`config.mk`:
```
export PLATFORM = ihp-sg13g2
export DESIGN_NAME = alu_vec_issue
export DESIGN_NICKNAME = d
export VERILOG_FILES = /design/src/rtl/alu_vec_issue.sv
export SDC_FILE = /design/constraint.sdc
export NUM_CORES = 1
export LEC_CHECK = 0
export BUFFER_PORTS_ARGS = -buffer_cell sg13g2_buf_2
export CAP_MARGIN = 30
export CORE_UTILIZATION = 43
export DETAILED_ROUTE_END_ITERATION = 8
export GPL_ROUTABILITY_DRIVEN = 0
export HOLD_SLACK_MARGIN = 0.15
export PLACE_DENSITY = 0.86
export SLEW_MARGIN = 0
export SYNTH_ARGS = -nofsm -noshare
export SYNTH_HDL_FRONTEND = slang
export SYNTH_SLANG_ARGS = --single-unit
```
`constraint.sdc`:
```
create_clock -name clk -period 1 [get_ports clk]
set_input_delay 0.05 -clock clk [delete_from_list [all_inputs] [get_ports clk]]
set_output_delay 0.05 -clock clk [all_outputs]
set_load 0.01 [all_outputs]
```
`src/rtl/alu_vec_issue.sv`:
```
// alu_vec_issue: issue/sequencing stage for vector ALU commands.
//
// Accepts one command per valid/ready handshake, walks its elements through a
// two-stage read/execute pipeline (VRF read, then ALU + VRF write-back) at one
// element per cycle, and finishes with a one-cycle done pulse.
//
// Ports:
//   clk, rst_n                 clock (rising edge), async active-low reset
//   cmd_valid / cmd_ready      command handshake; ready only while idle
//   cmd_ctl, cmd_vlen          ALU op code, element count (clamped to ELEMS)
//   cmd_vs1, cmd_vs2, cmd_vd   source/destination vector registers
//   cmd_scalar_en, cmd_scalar  optional scalar replacing operand b
//   cmd_mask                   per-element write enable (ALU_VEC_MASK_EN only)
//   rd_reg1/2, rd_idx          VRF read selects; rd_data1/2 arrive one cycle later
//   alu_ctl, alu_a, alu_b      ALU drive; alu_out, alu_zero come back combinationally
//   wr_en/reg/idx/data         VRF write-back
//   busy, done, all_zero       status; all_zero valid with done, held until next accept
//
// Optional feature: define ALU_VEC_MASK_EN to add the cmd_mask input.

module alu_vec_issue #(
    parameter int unsigned ELEMS = 8,
    parameter int unsigned AW    = 3,
    parameter int unsigned DW    = 32
) (
    input  logic          clk,
    input  logic          rst_n,
    input  logic          cmd_valid,
    output logic          cmd_ready,
    input  logic [3:0]    cmd_ctl,
    input  logic [AW:0]   cmd_vlen,
    input  logic [4:0]    cmd_vs1,
    input  logic [4:0]    cmd_vs2,
    input  logic [4:0]    cmd_vd,
    input  logic          cmd_scalar_en,
    input  logic [DW-1:0] cmd_scalar,
`ifdef ALU_VEC_MASK_EN
    input  logic [ELEMS-1:0] cmd_mask,
`endif
    output logic [4:0]    rd_reg1,
    output logic [4:0]    rd_reg2,
    output logic [AW-1:0] rd_idx,
    input  logic [DW-1:0] rd_data1,
    input  logic [DW-1:0] rd_data2,
    output logic [3:0]    alu_ctl,
    output logic [DW-1:0] alu_a,
    output logic [DW-1:0] alu_b,
    input  logic [DW-1:0] alu_out,
    input  logic          alu_zero,
    output logic          wr_en,
    output logic [4:0]    wr_reg,
    output logic [AW-1:0] wr_idx,
    output logic [DW-1:0] wr_data,
    output logic          busy,
    output logic          done,
    output logic          all_zero
);

    localparam logic [1:0] StIdle  = 2'd0;
    localparam logic [1:0] StRun   = 2'd1;
    localparam logic [1:0] StDrain = 2'd2;
    localparam logic [1:0] StDone  = 2'd3;

    localparam logic [AW:0] VlenMax = (AW+1)'(ELEMS);

    logic [1:0]    state_q, state_d;
    logic [AW-1:0] idx_q, idx_d;
    logic [AW-1:0] last_q;
    logic          ex_valid_q, ex_valid_d;
    logic [AW-1:0] ex_idx_q, ex_idx_d;
    logic [3:0]    ctl_q;
    logic [4:0]    vs1_q, vs2_q, vd_q;
    logic          scalar_en_q;
    logic [DW-1:0] scalar_q;
    logic          all_zero_q;
    logic          accept;
    logic [AW:0]   vlen_c;
    logic [AW-1:0] last_d;
    logic          elem_en;

`ifdef ALU_VEC_MASK_EN
    logic [ELEMS-1:0] mask_q;
    assign elem_en = mask_q[ex_idx_q];
`else
    assign elem_en = 1'b1;
`endif

    assign cmd_ready = (state_q == StIdle);
    assign accept    = cmd_valid & cmd_ready;
    assign vlen_c    = (cmd_vlen > VlenMax) ? VlenMax : cmd_vlen;
    // Low AW bits of ELEMS are zero, so the wrap-around of the subtraction yields ELEMS-1.
    assign last_d    = vlen_c[AW-1:0] - AW'(1);

    always_comb begin
        state_d    = state_q;
        idx_d      = idx_q;
        ex_valid_d = 1'b0;
        ex_idx_d   = ex_idx_q;
        case (state_q)
            StIdle: begin
                if (accept) begin
                    idx_d   = '0;
                    state_d = (vlen_c == '0) ? StDone : StRun;
                end
            end
            StRun: begin
                // The read issued now executes and writes back next cycle.
                ex_valid_d = 1'b1;
                ex_idx_d   = idx_q;
                if (idx_q == last_q) begin
                    state_d = StDrain;
                end else begin
                    idx_d = idx_q + AW'(1);
                end
            end
            StDrain: state_d = StDone;
            StDone:  state_d = StIdle;
            default: state_d = StIdle;
        endcase
    end

    always_ff @(posedge clk or negedge rst_n) begin
        if (!rst_n) begin
            state_q    <= StIdle;
            idx_q      <= '0;
            ex_valid_q <= 1'b0;
            ex_idx_q   <= '0;
        end else begin
            state_q    <= state_d;
            idx_q      <= idx_d;
            ex_valid_q <= ex_valid_d;
            ex_idx_q   <= ex_idx_d;
        end
    end

    always_ff @(posedge clk or negedge rst_n) begin
        if (!rst_n) begin
            last_q      <= '0;
            ctl_q       <= '0;
            vs1_q       <= '0;
            vs2_q       <= '0;
            vd_q        <= '0;
            scalar_en_q <= 1'b0;
            scalar_q    <= '0;
`ifdef ALU_VEC_MASK_EN
            mask_q      <= '0;
`endif
        end else if (accept) begin
            last_q      <= last_d;
            ctl_q       <= cmd_ctl;
            vs1_q       <= cmd_vs1;
            vs2_q       <= cmd_vs2;
            vd_q        <= cmd_vd;
            scalar_en_q <= cmd_scalar_en;
            scalar_q    <= cmd_scalar;
`ifdef ALU_VEC_MASK_EN
            mask_q      <= cmd_mask;
`endif
        end
    end

    // Starts true at accept; any written non-zero element clears it.
    always_ff @(posedge clk or negedge rst_n) begin
        if (!rst_n) begin
            all_zero_q <= 1'b0;
        end else if (accept) begin
            all_zero_q <= 1'b1;
        end else if (ex_valid_q && elem_en) begin
            all_zero_q <= all_zero_q & alu_zero;
        end
    end

    assign rd_reg1  = vs1_q;
    assign rd_reg2  = vs2_q;
    assign rd_idx   = (state_q == StRun) ? idx_q : '0;

    assign alu_ctl  = ctl_q;
    assign alu_a    = ex_valid_q ? rd_data1 : '0;
    assign alu_b    = ex_valid_q ? (scalar_en_q ? scalar_q : rd_data2) : '0;

    assign wr_en    = ex_valid_q & elem_en;
    assign wr_reg   = vd_q;
    assign wr_idx   = ex_idx_q;
    assign wr_data  = ex_valid_q ? alu_out : '0;

    assign busy     = (state_q != StIdle);
    assign done     = (state_q == StDone);
    assign all_zero = all_zero_q;

endmodule

```
==> implementation parameters, run 1 <==
Parameter                              Value

Outcome
  Result of the run ... finished, violations left
  Failing checks ... fanout limit, setup timing

Layout
  Fill cell count ... just under 500
  Antenna cells ... 0
  Post-route design area ... about 0.012 mm2
  Max FFs per register ... 32
  # nets final ... 922
  P&R area growth vs syn ... 79.80%
  Share of layout cells above drive strength 1 ... 48.91%
  Register ranked first by flip-flop count ... scalar_q

STA
  Pins over their fanout limit ... 1
  Final max-slew violation count ... 0
  Slew at the pin with the worst max-slew slack ... 0.2415 ns
  Highest Clock Rate ... 0.9174 GHz
  Setup repair after global routing missed its margin ... true
  Final worst path period share ... 109.0%
  Max Clock Skew ... ~0.0037 ns
  Worst rel slew slack ... 90.37%
  Setup slack of the critical path after layout ... -0.09002 ns
  Clock period minus final worst setup slack ... 1.090 ns
  Final-report setup violation count ... 71
  Final hold violation count ... 0

Global route
  Vias in the first global route ... 4103
  Pin count of the biggest net entering global routing ... 17
  GRT Total Usage ... 12.22%
  First-pass GRT wire length ... 32.88 mm
  Antenna violations before repair ... 0
  Global-route congestion overflow total ... 0

Yosys
  Mapped Nets ... 514
  Top cells by area in the synthesized netlist ... sg13g2_dfrbpq_1 (50%), sg13g2_mux2_1 (15%), sg13g2_and2_1 (9.8%)
  Synth Cell Area ... 0.006414 mm2
  Number of library cell types mapped by synthesis ... 26
  Post-synthesis sequential element count ... 65
  Most frequently used cell type in the post-synthesis netlist ... sg13g2_and2_1
  Post-synthesis cell count ... 358
  Mean instance size in the synthesized netlist ... 17.92 um2
  Synthesis warning total ... 1
  Flip-flop cell with the highest count after synthesis ... sg13g2_dfrbpq_1
  Post-synthesis sequential area ratio ... 49.65%
  Share of Yosys cell area claimed by the top area cell type ... 49.65%
  Largest area contributor in the netlist ... sg13g2_dfrbpq_1
  Leading post-synthesis cells by instance count ... sg13g2_and2_1 (69), sg13g2_dfrbpq_1 (65), sg13g2_mux2_1 (53)

Routing
  Detailed-route DRC error count ... 0
  Metal3 Routed Length ... between 10 and 15 mm
  Total number of vias ... 4333
  Metal2 WL ... between 10 and 15 mm
  Detailed router's first-iteration violation count ... 271
  Routed length on Metal4 ... 1.150 mm
  Routed len/inst ... 32.11 um
  Total wire length after detailed routing ... 25.01 mm
  Highest metal layer with signal wires ... Metal5
  Number of routed nets with antenna violations ... 0
  Initial DRT Pass Iterations ... 4
  Routed via count divided by cell count ... 5.562

Run
  Maximum Capacitance Violations ... 0

Die
  Chip Width ... 157.1 um
  Chip height ... 157.1 um
  Effective utilization at floorplan ... a little under half
  Core area ... 0.01423 mm2
  Die outline area ... 0.02469 mm2
  TAP cells ... 0
  Standard-cell row count ... 31
  Count of boundary I/O pins ... 282

CTS
  Clock tree sinks ... 65
  Buffer depth of the longest clock path ... 2
  Clock latency reported for the late side of the worst-skew pair ... 0.33 ns
  Clock root cell ... sg13g2_buf_4
  Clock buffer count from CTS ... 17
  Clock slew seen by the registers of the worst setup and hold paths ... 0.03 ns
  H-tree Lvls ... 4
  TritonCTS clock tree ... done

Place
  Quantity of I/O buffers inserted on ports ... 281
  Detailed placer's ending HPWL ... ~17 mm
  Total placed instance area ... 0.009170 mm2

Worst hold path
  Worst min-delay path class ... in2reg

Power
  Reg power frac ... between 30 and 40%
  Power share of the combinational group ... 49.2%
  Pwr Density ... 1354 mW/mm2
  Internal Dissipation ... about 11 mW
  Leak ... 311.8 nW
  Switching power ... 4.628 mW
  Total power of the final layout ... 15.62 mW
  Clock power share ... roughly an eighth
  Switching Fraction ... 29.63%
  IR drop worst, VDD ... between 15000 and 20000 uV

Setup path
  Worst reg2reg path depth ... 6
  Crit path to ... wr_data[12]
  Crit end category ... primary output
  Worst setup path class ... reg2out
  Maximum fanout encountered on the critical timing path ... 8
  Data required time of the critical path ... 0.95 ns
  Beginning of the worst register-to-register path ... state_q[1]
  Worst EP arrival ... around 1.0 ns
  Worst flop-to-flop path endpoint ... idx_q[2]
  Reg-to-reg slack, setup ... -0.01 ns
  Startpoint types ... flop
  Worst setup startpoint ... ex_valid_q
==> logic make-up after synthesis <==
group	after synthesis	share of synthesized area [%]
mux	53	14.99
simple gates	159	21.67
xor+xnor	5	1.132
compound gates	45	6.562
flops	65	49.65
buf+inv	31	5.997
==> layout by cell type (no fill, tap or decap), types with 5 or more instances in the layout <==
master / count
sg13g2_a21oi_1: 15
sg13g2_a21oi_2: 20
sg13g2_and2_1: 68
sg13g2_buf_1: 30
sg13g2_buf_16: 10
sg13g2_buf_2: 287
sg13g2_buf_4: 6
sg13g2_buf_8: 37
sg13g2_dfrbpq_1: 58
sg13g2_dfrbpq_2: 7
sg13g2_dlygate4sd3_1: 60
sg13g2_inv_1: 20
sg13g2_mux2_1: 53
sg13g2_nand2_1: 29
sg13g2_nand2_2: 8
sg13g2_nand2b_1: 31
sg13g2_nand3_1: 6
sg13g2_o21ai_1: 6
sg13g2_xnor2_1: 5
==> area by class of cell <==
| cell class | count | area, um2 | share of cell area [%] |
|---|---|---|---|
| multi-input cells | 262 | 2990 | 25.93 |
| clock inverters | 15 | 81.65 | 0.7080 |
| clock buffers | 17 | 391.9 | 3.398 |
| flip-flops and latches | 65 | 3197 | 27.72 |
| inverters | 7 | 48.99 | 0.4248 |
| repair buffers | 413 | 4823 | 41.82 |
==> timing repair <==
| action | in CTS | in global routing |
|---|---|---|
| setup buffers | 5 | 14 |
| pin swaps | 21 | 12 |
| endpoints found under the hold margin | 79 | 0 |
| setup endpoints to repair | 97 | 99 |
| gates resized for setup | 50 | 51 |
| hold buffers | 61 | 0 |
==> worst min path at each step <==
stage / depth (start not counted) / slack, ns / from / endpoint
after floorplan: 0 / 0.15 / rst_n / all_zero
final: 3 / 0.27 / cmd_scalar[25] / scalar_q[25]
after global placement: 2 / 0.24 / cmd_scalar[7] / scalar_q[7]
after global routing: 3 / 0.24 / cmd_scalar[7] / scalar_q[7]
after CTS: 3 / 0.26 / cmd_scalar[16] / scalar_q[16]
after detailed placement: 2 / 0.24 / cmd_scalar[10] / scalar_q[10]
==> power by group through the flow <==
| stage | sequential (mW) | clock, mW | combinational [mW] |
|---|---|---|---|
| floorplan | 5.76 | 0 | 3.12 |
| global placement | 5.81 | 0 | 5.41 |
| detailed placement | 5.83 | 0 | 5.59 |
| CTS | 5.83 | 2.05 | 6.50 |
| global route | 5.99 | 2.19 | 8.16 |
| finish | 5.89 | 2.05 | 7.69 |
==> worst max-delay path: stages (launching register included) <==
cell,delay [ns]
sg13g2_dfrbpq_2,0.25
sg13g2_buf_8,0.11
sg13g2_buf_16,0.08
sg13g2_buf_16,0.07
sg13g2_and2_1,0.09
sg13g2_buf_2,0.10
==> metal layers <==
metal	global-route usage, %	vias up
Metal5	0	-
Metal4	0.3326	4
Metal3	18.75	183
Metal2	31.17	2075
Metal1	-	2071
==> metrics by stage <==
| step | TNS [ns] | std cells | hold slack (ns) | util (%) | setup slack (ns) |
|---|---|---|---|---|---|
| 6_report | -3.430 | 779 | 0.2736 | 81.04 | -0.09002 |
| 5_1_grt | -8.724 | 779 | 0.2446 | 81.04 | -0.1492 |
| 4_1_cts | -2.445 | 766 | 0.2580 | 77.32 | -0.06138 |
| 3_5_place_dp | 0 | 669 | 0.2418 | 64.44 | 0.06832 |
| 3_3_place_gp | 0 | 668 | 0.2390 | 64.39 | 0.1148 |
| 2_1_floorplan | 0 | 358 | 0.1470 | - | 0.1078 |
(Power assumes the default switching activity.)
==> run 2, diff against run 1 <==
--- a/config.mk
+++ b/config.mk
@@ -7,11 +7,11 @@
 export LEC_CHECK = 0
 export BUFFER_PORTS_ARGS = -buffer_cell sg13g2_buf_2
 export CAP_MARGIN = 30
-export CORE_UTILIZATION = 43
+export CORE_UTILIZATION = 25
 export DETAILED_ROUTE_END_ITERATION = 8
 export GPL_ROUTABILITY_DRIVEN = 0
 export HOLD_SLACK_MARGIN = 0.15
-export PLACE_DENSITY = 0.86
+export PLACE_DENSITY = 0.56
 export SLEW_MARGIN = 0
 export SYNTH_ARGS = -nofsm -noshare
 export SYNTH_HDL_FRONTEND = slang
==> run 2 against run 1 <==
The flow still finishes with violations (fanout limit, setup timing). Core utilization decreased by 35 points. Register-to-register slack gained 0.06 ns. First-iteration DRC count is 37% lower. Sequential cell count unchanged. Worst setup slack better by 0.069 ns. Worst hold slack better by 0.024 ns. Global-route usage down 4.9 points. Via count is 9.7% lower. Critical path depth grew 1. Sequential power shrank 2%. Critical endpoint is now alu_b[9]. Largest cell class unchanged. Largest power group unchanged.
==> implementation parameters, run 2 (synthesis gave the netlist of run 1 again) <==
Parameter                              Value

STA
  Worst rel slew slack ... roughly 93%
  Highest Clock Rate ... 0.9798 GHz
  Setup repair after global routing missed its margin ... true
  Worst hold slack ... approximately 0.30 ns
  Clock period minus final worst setup slack ... 1.021 ns
  Pins over their fanout limit ... 1
  Setup slack of the critical path after layout ... -0.02057 ns
  Final hold violation count ... 0
  Final max-slew violation count ... 0
  Max Clock Skew ... 0.009051 ns
  Slew at the pin with the worst max-slew slack ... 0.1839 ns
  Final-report setup violation count ... 5
  Final worst path period share ... 102.1%

Global route
  GRT Total Usage ... 7.328%
  First-pass GRT wire length ... 31.72 mm
  Antenna violations before repair ... 0
  Vias in the first global route ... approximately 4.2k
  Global-route congestion overflow total ... 0
  Pin count of the biggest net entering global routing ... 17

Routing
  Number of routed nets with antenna violations ... 0
  Metal3 Routed Length ... 8.649 mm
  Routed length on Metal4 ... 352 um
  Detailed router's first-iteration violation count ... 170
  Metal2 WL ... around 12 mm
  Routed via count divided by cell count ... 5.017
  Routed len/inst ... 27.41 um
  Initial DRT Pass Iterations ... 4
  Total number of vias ... approximately 3.9k
  Total wire length after detailed routing ... 21.38 mm
  Detailed-route DRC error count ... 0

Layout
  # nets final ... 923
  Sequential cell area in the final layout ... 0.003190 mm2
  Multi-input combinational cell area ... 0.002896 mm2
  Max FFs per register ... 32
  Antenna cells ... 0
  Register ranked first by flip-flop count ... scalar_q
  Fill cell count ... 1487
  Leading cell type in the layout, fill and taps excluded ... sg13g2_buf_2
  Final cell utilization of the core ... 45.69%
  Highest-count cells in the layout ignoring fill and taps ... sg13g2_buf_2 (293), sg13g2_and2_1 (67), sg13g2_dfrbpq_1 (62)
  P&R area growth vs syn ... 80.76%
  Post-layout instance count excluding filler cells ... 780
  Share of layout cells above drive strength 1 ... 46.03%

Setup path
  Biggest cell delay along the critical path ... between 0.15 and 0.2 ns
  Number of buffer and inverter instances along the worst setup path ... 4
  Maximum fanout encountered on the critical timing path ... 8
  Beginning of the worst register-to-register path ... state_q[1]
  Series of cell instances along the critical path ... buf_8, buf_8, buf_16, nand2b_1, a21oi_2, buf_2
  Delay-heaviest family, CP ... buffers and inverters
  Data required time of the critical path ... 0.95 ns
  Worst EP arrival ... 0.97 ns
  Most Frequent Cell on Critical Path ... sg13g2_buf_8
  Worst setup path class ... reg2out
  Crit end category ... primary output
  Worst setup startpoint ... scalar_en_q
  Startpoint types ... flop
  Critical-path cell with the highest stage delay ... sg13g2_dfrbpq_2

Die
  Chip Width ... between 150 and 200 um
  Chip height ... approximately 200 um
  Die outline area ... between 0.03 and 0.04 mm2
  TAP cells ... 0
  Count of boundary I/O pins ... between 200 and 300
  Standard-cell row count ... 42
  Effective utilization at floorplan ... between 20% and 30%
  Core area ... 0.02538 mm2

Power
  IR drop worst, VDD ... approximately 16000 uV
  Leak ... 981.5 nW
  Pwr Density ... approximately 1400 mW/mm2
  Total power of the final layout ... 15.99 mW

Place
  Number of instances in the placed design ... between 600 and 700
  Detailed placer's ending HPWL ... 17.53 mm
  Quantity of I/O buffers inserted on ports ... ~280

Worst hold path
  Worst min-delay path class ... reg2reg
  Worst Min Path Start ... last_q[0]

CTS
  H-tree Lvls ... 4
  Buffer depth of the longest clock path ... 2
  Clock slew seen by the registers of the worst setup and hold paths ... 0.03 ns
  Clock buffer count from CTS ... 17
  Clock root cell ... sg13g2_buf_8
  TritonCTS clock tree ... done
  Clock latency reported for the late side of the worst-skew pair ... 0.29 ns
  Clock tree sinks ... 65

Outcome
  Result of the run ... finished, violations left
  Failing checks ... fanout limit, setup timing

Run
  Maximum Capacitance Violations ... 0
==> run 2: cell types whose count changed in the layout (fill, tap and decap cells not counted), sizes merged <==
| cell | delta |
|---|---|
| buf | +1 |
==> run 2: metal layers <==
layer / global-route usage, % / up-vias / part of all wire [%]
Metal5: 0 / - / 0.0047
Metal4: 0.09271 / 2 / 1.6
Metal3: 10.96 / 71 / 40
Metal2: 19.20 / 1770 / 58
Metal1: - / 2070 / -
==> run 2: path summary, 6_finish.rpt <==
check / end / cells after the start / slack (ns)
max in group asynchronous: scalar_q[20] / 4 / 0.32
max reg2reg: wr_idx[1] / 8 / 0.05
min reg2reg: last_q[0] / 2 / 0.30
max: alu_b[9] / 6 / -0.02
min in group asynchronous: scalar_q[8] / 3 / 0.43
min: last_q[0] / 2 / 0.30
==> run 2: area by class of cell <==
type,instances,share of cell area [%]
timing repair buffer,414,39.95
clock inverter,15,0.7042
sequential,65,27.51
clock buffer,17,6.463
inverter,7,0.3912
multi-input combinational,262,24.98
==> run 2: through the flow <==
| step | setup WS [ns] | instance area [um2] | setup TNS (ns) |
|---|---|---|---|
| 2_1_floorplan | 0.1078 | 6414 | 0 |
| 3_3_place_gp | 0.07669 | 9232 | 0 |
| 3_5_place_dp | 0.01954 | 9253 | 0 |
| 4_1_cts | -0.06493 | 11340 | -0.6301 |
| 5_1_grt | -0.09867 | 11590 | -2.728 |
| 6_report | -0.02057 | 11590 | -0.05970 |
==> run 2: worst register-to-register path: stages (launching register included) <==
cell and delay [ns]:
sg13g2_dfrbpq_2 0.19, sg13g2_buf_8 0.08, sg13g2_nand2b_2 0.13, sg13g2_inv_4 0.04, sg13g2_and2_2 0.12, sg13g2_buf_1 0.07
sg13g2_buf_1 0.06, sg13g2_buf_2 0.07, sg13g2_a21o_1 0.06
==> run 2: timing repair <==
item | CTS | global route
endpoints found under the hold margin | 69 | 3
endpoints found under the setup margin | 71 | 81
hold buffers | 60 | 2
setup buffers | 9 | 3
pin swaps | 5 | 3
cloned | 0 | 0
resized for setup | 36 | 27
==> run 2: power by group <==
group / internal [mW] / switching (mW)
registers: 5.29 / 0.453
clock network: 2.43 / 0.997
logic: 3.95 / 2.87
==> run 3, diff against run 2 <==
--- a/config.mk
+++ b/config.mk
@@ -7,12 +7,14 @@
 export LEC_CHECK = 0
 export BUFFER_PORTS_ARGS = -buffer_cell sg13g2_buf_2
 export CAP_MARGIN = 30
+export CELL_PAD_IN_SITES_DETAIL_PLACEMENT = 2
+export CELL_PAD_IN_SITES_GLOBAL_PLACEMENT = 2
 export CORE_UTILIZATION = 25
 export DETAILED_ROUTE_END_ITERATION = 8
 export GPL_ROUTABILITY_DRIVEN = 0
 export HOLD_SLACK_MARGIN = 0.15
-export PLACE_DENSITY = 0.56
-export SLEW_MARGIN = 0
+export PLACE_DENSITY = 0.86
+export SLEW_MARGIN = 20
 export SYNTH_ARGS = -nofsm -noshare
 export SYNTH_HDL_FRONTEND = slang
 export SYNTH_SLANG_ARGS = --single-unit
==> run 3 against run 2 <==
The run still ends with fanout limit, setup timing unresolved. Global-route usage up 2.4 points. Final area up 4.3%. First-iteration DRC count up 25%.
==> implementation parameters, run 3 (synthesis gave the netlist of run 1 again) <==
Parameter                              Value

CTS
  H-tree Lvls ... 4
  Clock buffer count from CTS ... 17
  Clock latency reported for the late side of the worst-skew pair ... ~0.30 ns
  Clock root cell ... sg13g2_buf_8
  TritonCTS clock tree ... done
  Clock tree sinks ... 65
  Buffer depth of the longest clock path ... 2
  Clock slew seen by the registers of the worst setup and hold paths ... 0.03 ns

Die
  TAP cells ... 0
  Core area ... 0.02538 mm2
  Chip height ... 195.2 um
  Chip Width ... 195.2 um
  Count of boundary I/O pins ... 282
  Effective utilization at floorplan ... 25.28%
  Die outline area ... 0.03809 mm2
  Standard-cell row count ... 42

Routing
  Number of routed nets with antenna violations ... 0
  Initial DRT Pass Iterations ... 4
  Routed via count divided by cell count ... 5.285
  Metal2 WL ... around 16 mm
  Routed len/inst ... approximately 37 um
  Metal3 Routed Length ... 13.08 mm
  Total wire length after detailed routing ... between 20 and 30 mm
  Detailed-route DRC error count ... 0
  Total number of vias ... 4154
  Detailed router's first-iteration violation count ... 212
  Routed length on Metal4 ... 237 um

Setup path
  Data required time of the critical path ... roughly 0.95 ns
  Worst flop-to-flop path endpoint ... idx_q[2]
  Biggest cell delay along the critical path ... roughly 0.22 ns
  Beginning of the worst register-to-register path ... state_q[1]
  Worst reg2reg path depth ... 7
  Worst setup path class ... reg2out
  Reg-to-reg slack, setup ... 0.03 ns
  Critical-path cell with the highest stage delay ... sg13g2_dfrbpq_2
  Startpoint types ... flop
  Series of cell instances along the critical path ... buf_8, buf_16, nand2b_2, a21oi_2, buf_2
  Delay-heaviest family, CP ... buffers and inverters
  Worst EP arrival ... 0.99 ns
  Number of buffer and inverter instances along the worst setup path ... 3
  Crit end category ... primary output
  Maximum fanout encountered on the critical timing path ... 6

STA
  Worst hold slack ... 0.2959 ns
  Total Neg Setup Slack ... -0.2183 ns
  Pins over their fanout limit ... 1
  Highest Clock Rate ... 0.9642 GHz
  Setup slack of the critical path after layout ... -0.03710 ns
  Slew at the pin with the worst max-slew slack ... about 0.21 ns
  Max Clock Skew ... 0.01502 ns
  Final worst path period share ... 103.7%
  Final max-slew violation count ... 0
  Final hold violation count ... 0
  Clock period minus final worst setup slack ... 1.037 ns
  Worst rel slew slack ... 91.45%
  Setup repair after global routing missed its margin ... true
  Final-report setup violation count ... 21

Global route
  Antenna violations before repair ... 0
  GRT Total Usage ... under 10%
  Vias in the first global route ... 4494
  Pin count of the biggest net entering global routing ... 17
  Global-route congestion overflow total ... 0
  First-pass GRT wire length ... 40.77 mm

Layout
  Final cell utilization of the core ... 47.65%
  Max FFs per register ... 32
  Post-route design area ... 0.01209 mm2
  Leading cell type in the layout, fill and taps excluded ... sg13g2_buf_2
  Antenna cells ... 0
  # nets final ... 929
  P&R area growth vs syn ... 88.52%
  Post-layout instance count excluding filler cells ... 786
  Share of layout cells above drive strength 1 ... roughly half
  Fill cell count ... 1622
  Highest-count cells in the layout ignoring fill and taps ... sg13g2_buf_2 (287), sg13g2_and2_1 (65), sg13g2_dfrbpq_1 (60)
  Register ranked first by flip-flop count ... scalar_q

Worst hold path
  Worst Min Path Start ... all_zero
  Worst min-delay path class ... reg2reg
  Endpoint, Worst Hold ... all_zero
  Min-Delay Path Depth ... 2

Place
  Quantity of I/O buffers inserted on ports ... about 280
  Total placed instance area ... 0.009255 mm2
  Number of instances in the placed design ... 673
  Detailed placer's ending HPWL ... 21.41 mm
  Placement Setup Slack ... 0.04261 ns

Power
  IR drop worst, VDD ... a little over 20000 uV
  Total power of the final layout ... 17.41 mW
  Pwr Density ... 1440 mW/mm2
  Leak ... 943.4 nW

Outcome
  Result of the run ... finished, violations left
  Failing checks ... fanout limit, setup timing

Run
  Maximum Capacitance Violations ... 0
## run 3: repair_timing
| action | 4_1_cts | 5_1_grt |
|---|---|---|
| setup buffers | 9 | 13 |
| endpoints found under the hold margin | 64 | 0 |
| gates resized for setup | 88 | 40 |
| setup endpoints to repair | 94 | 113 |
| pin swaps | 28 | 6 |
| hold buffers | 59 | 0 |
## run 3: per-layer routing
layer / vias up / track usage (%) / share of wire [%]
Metal5: - / 0 / 0
Metal1: 2079 / - / -
Metal3: 32 / 15.19 / 45
Metal2: 2043 / 24.82 / 55
Metal4: 0 / 0.09271 / 0.81
## run 3: where the power goes
part	switching, mW	internal [mW]
Combinational	3.49	4.57
Clock	1.02	2.44
Sequential	0.596	5.30
## run 3: worst max-delay path by stage
| stage | from | slack [ns] | end | depth (start not counted) |
|---|---|---|---|---|
| after CTS | ex_valid_q | -0.04 | alu_a[0] | 4 |
| after global placement | state_q[0] | 0.1 | scalar_q[1] | 5 |
| after floorplan | state_q[0] | 0.11 | scalar_en_q | 5 |
| final | scalar_en_q | -0.04 | alu_b[2] | 5 |
| after global routing | scalar_en_q | -0.08 | alu_b[2] | 5 |
| after detailed placement | state_q[0] | 0.04 | scalar_q[8] | 5 |
## run 3: cell type report
type / instances / area (um2) / share of cell area, %
clock buffers: 17 / 749.3 / 6.197
clock inverters: 15 / 81.65 / 0.6753
inverters: 7 / 48.99 / 0.4052
multi-input cells: 262 / 3072 / 25.41
flip-flops and latches: 65 / 3193 / 26.41
repair buffers: 420 / 4946 / 40.91
## run 3: worst min-delay path, cell delays in order, from the launching register on
cell	delay [ns]
sg13g2_dfrbpq_1	0.17
sg13g2_o21ai_1	0.04
sg13g2_nand2_1	0.04
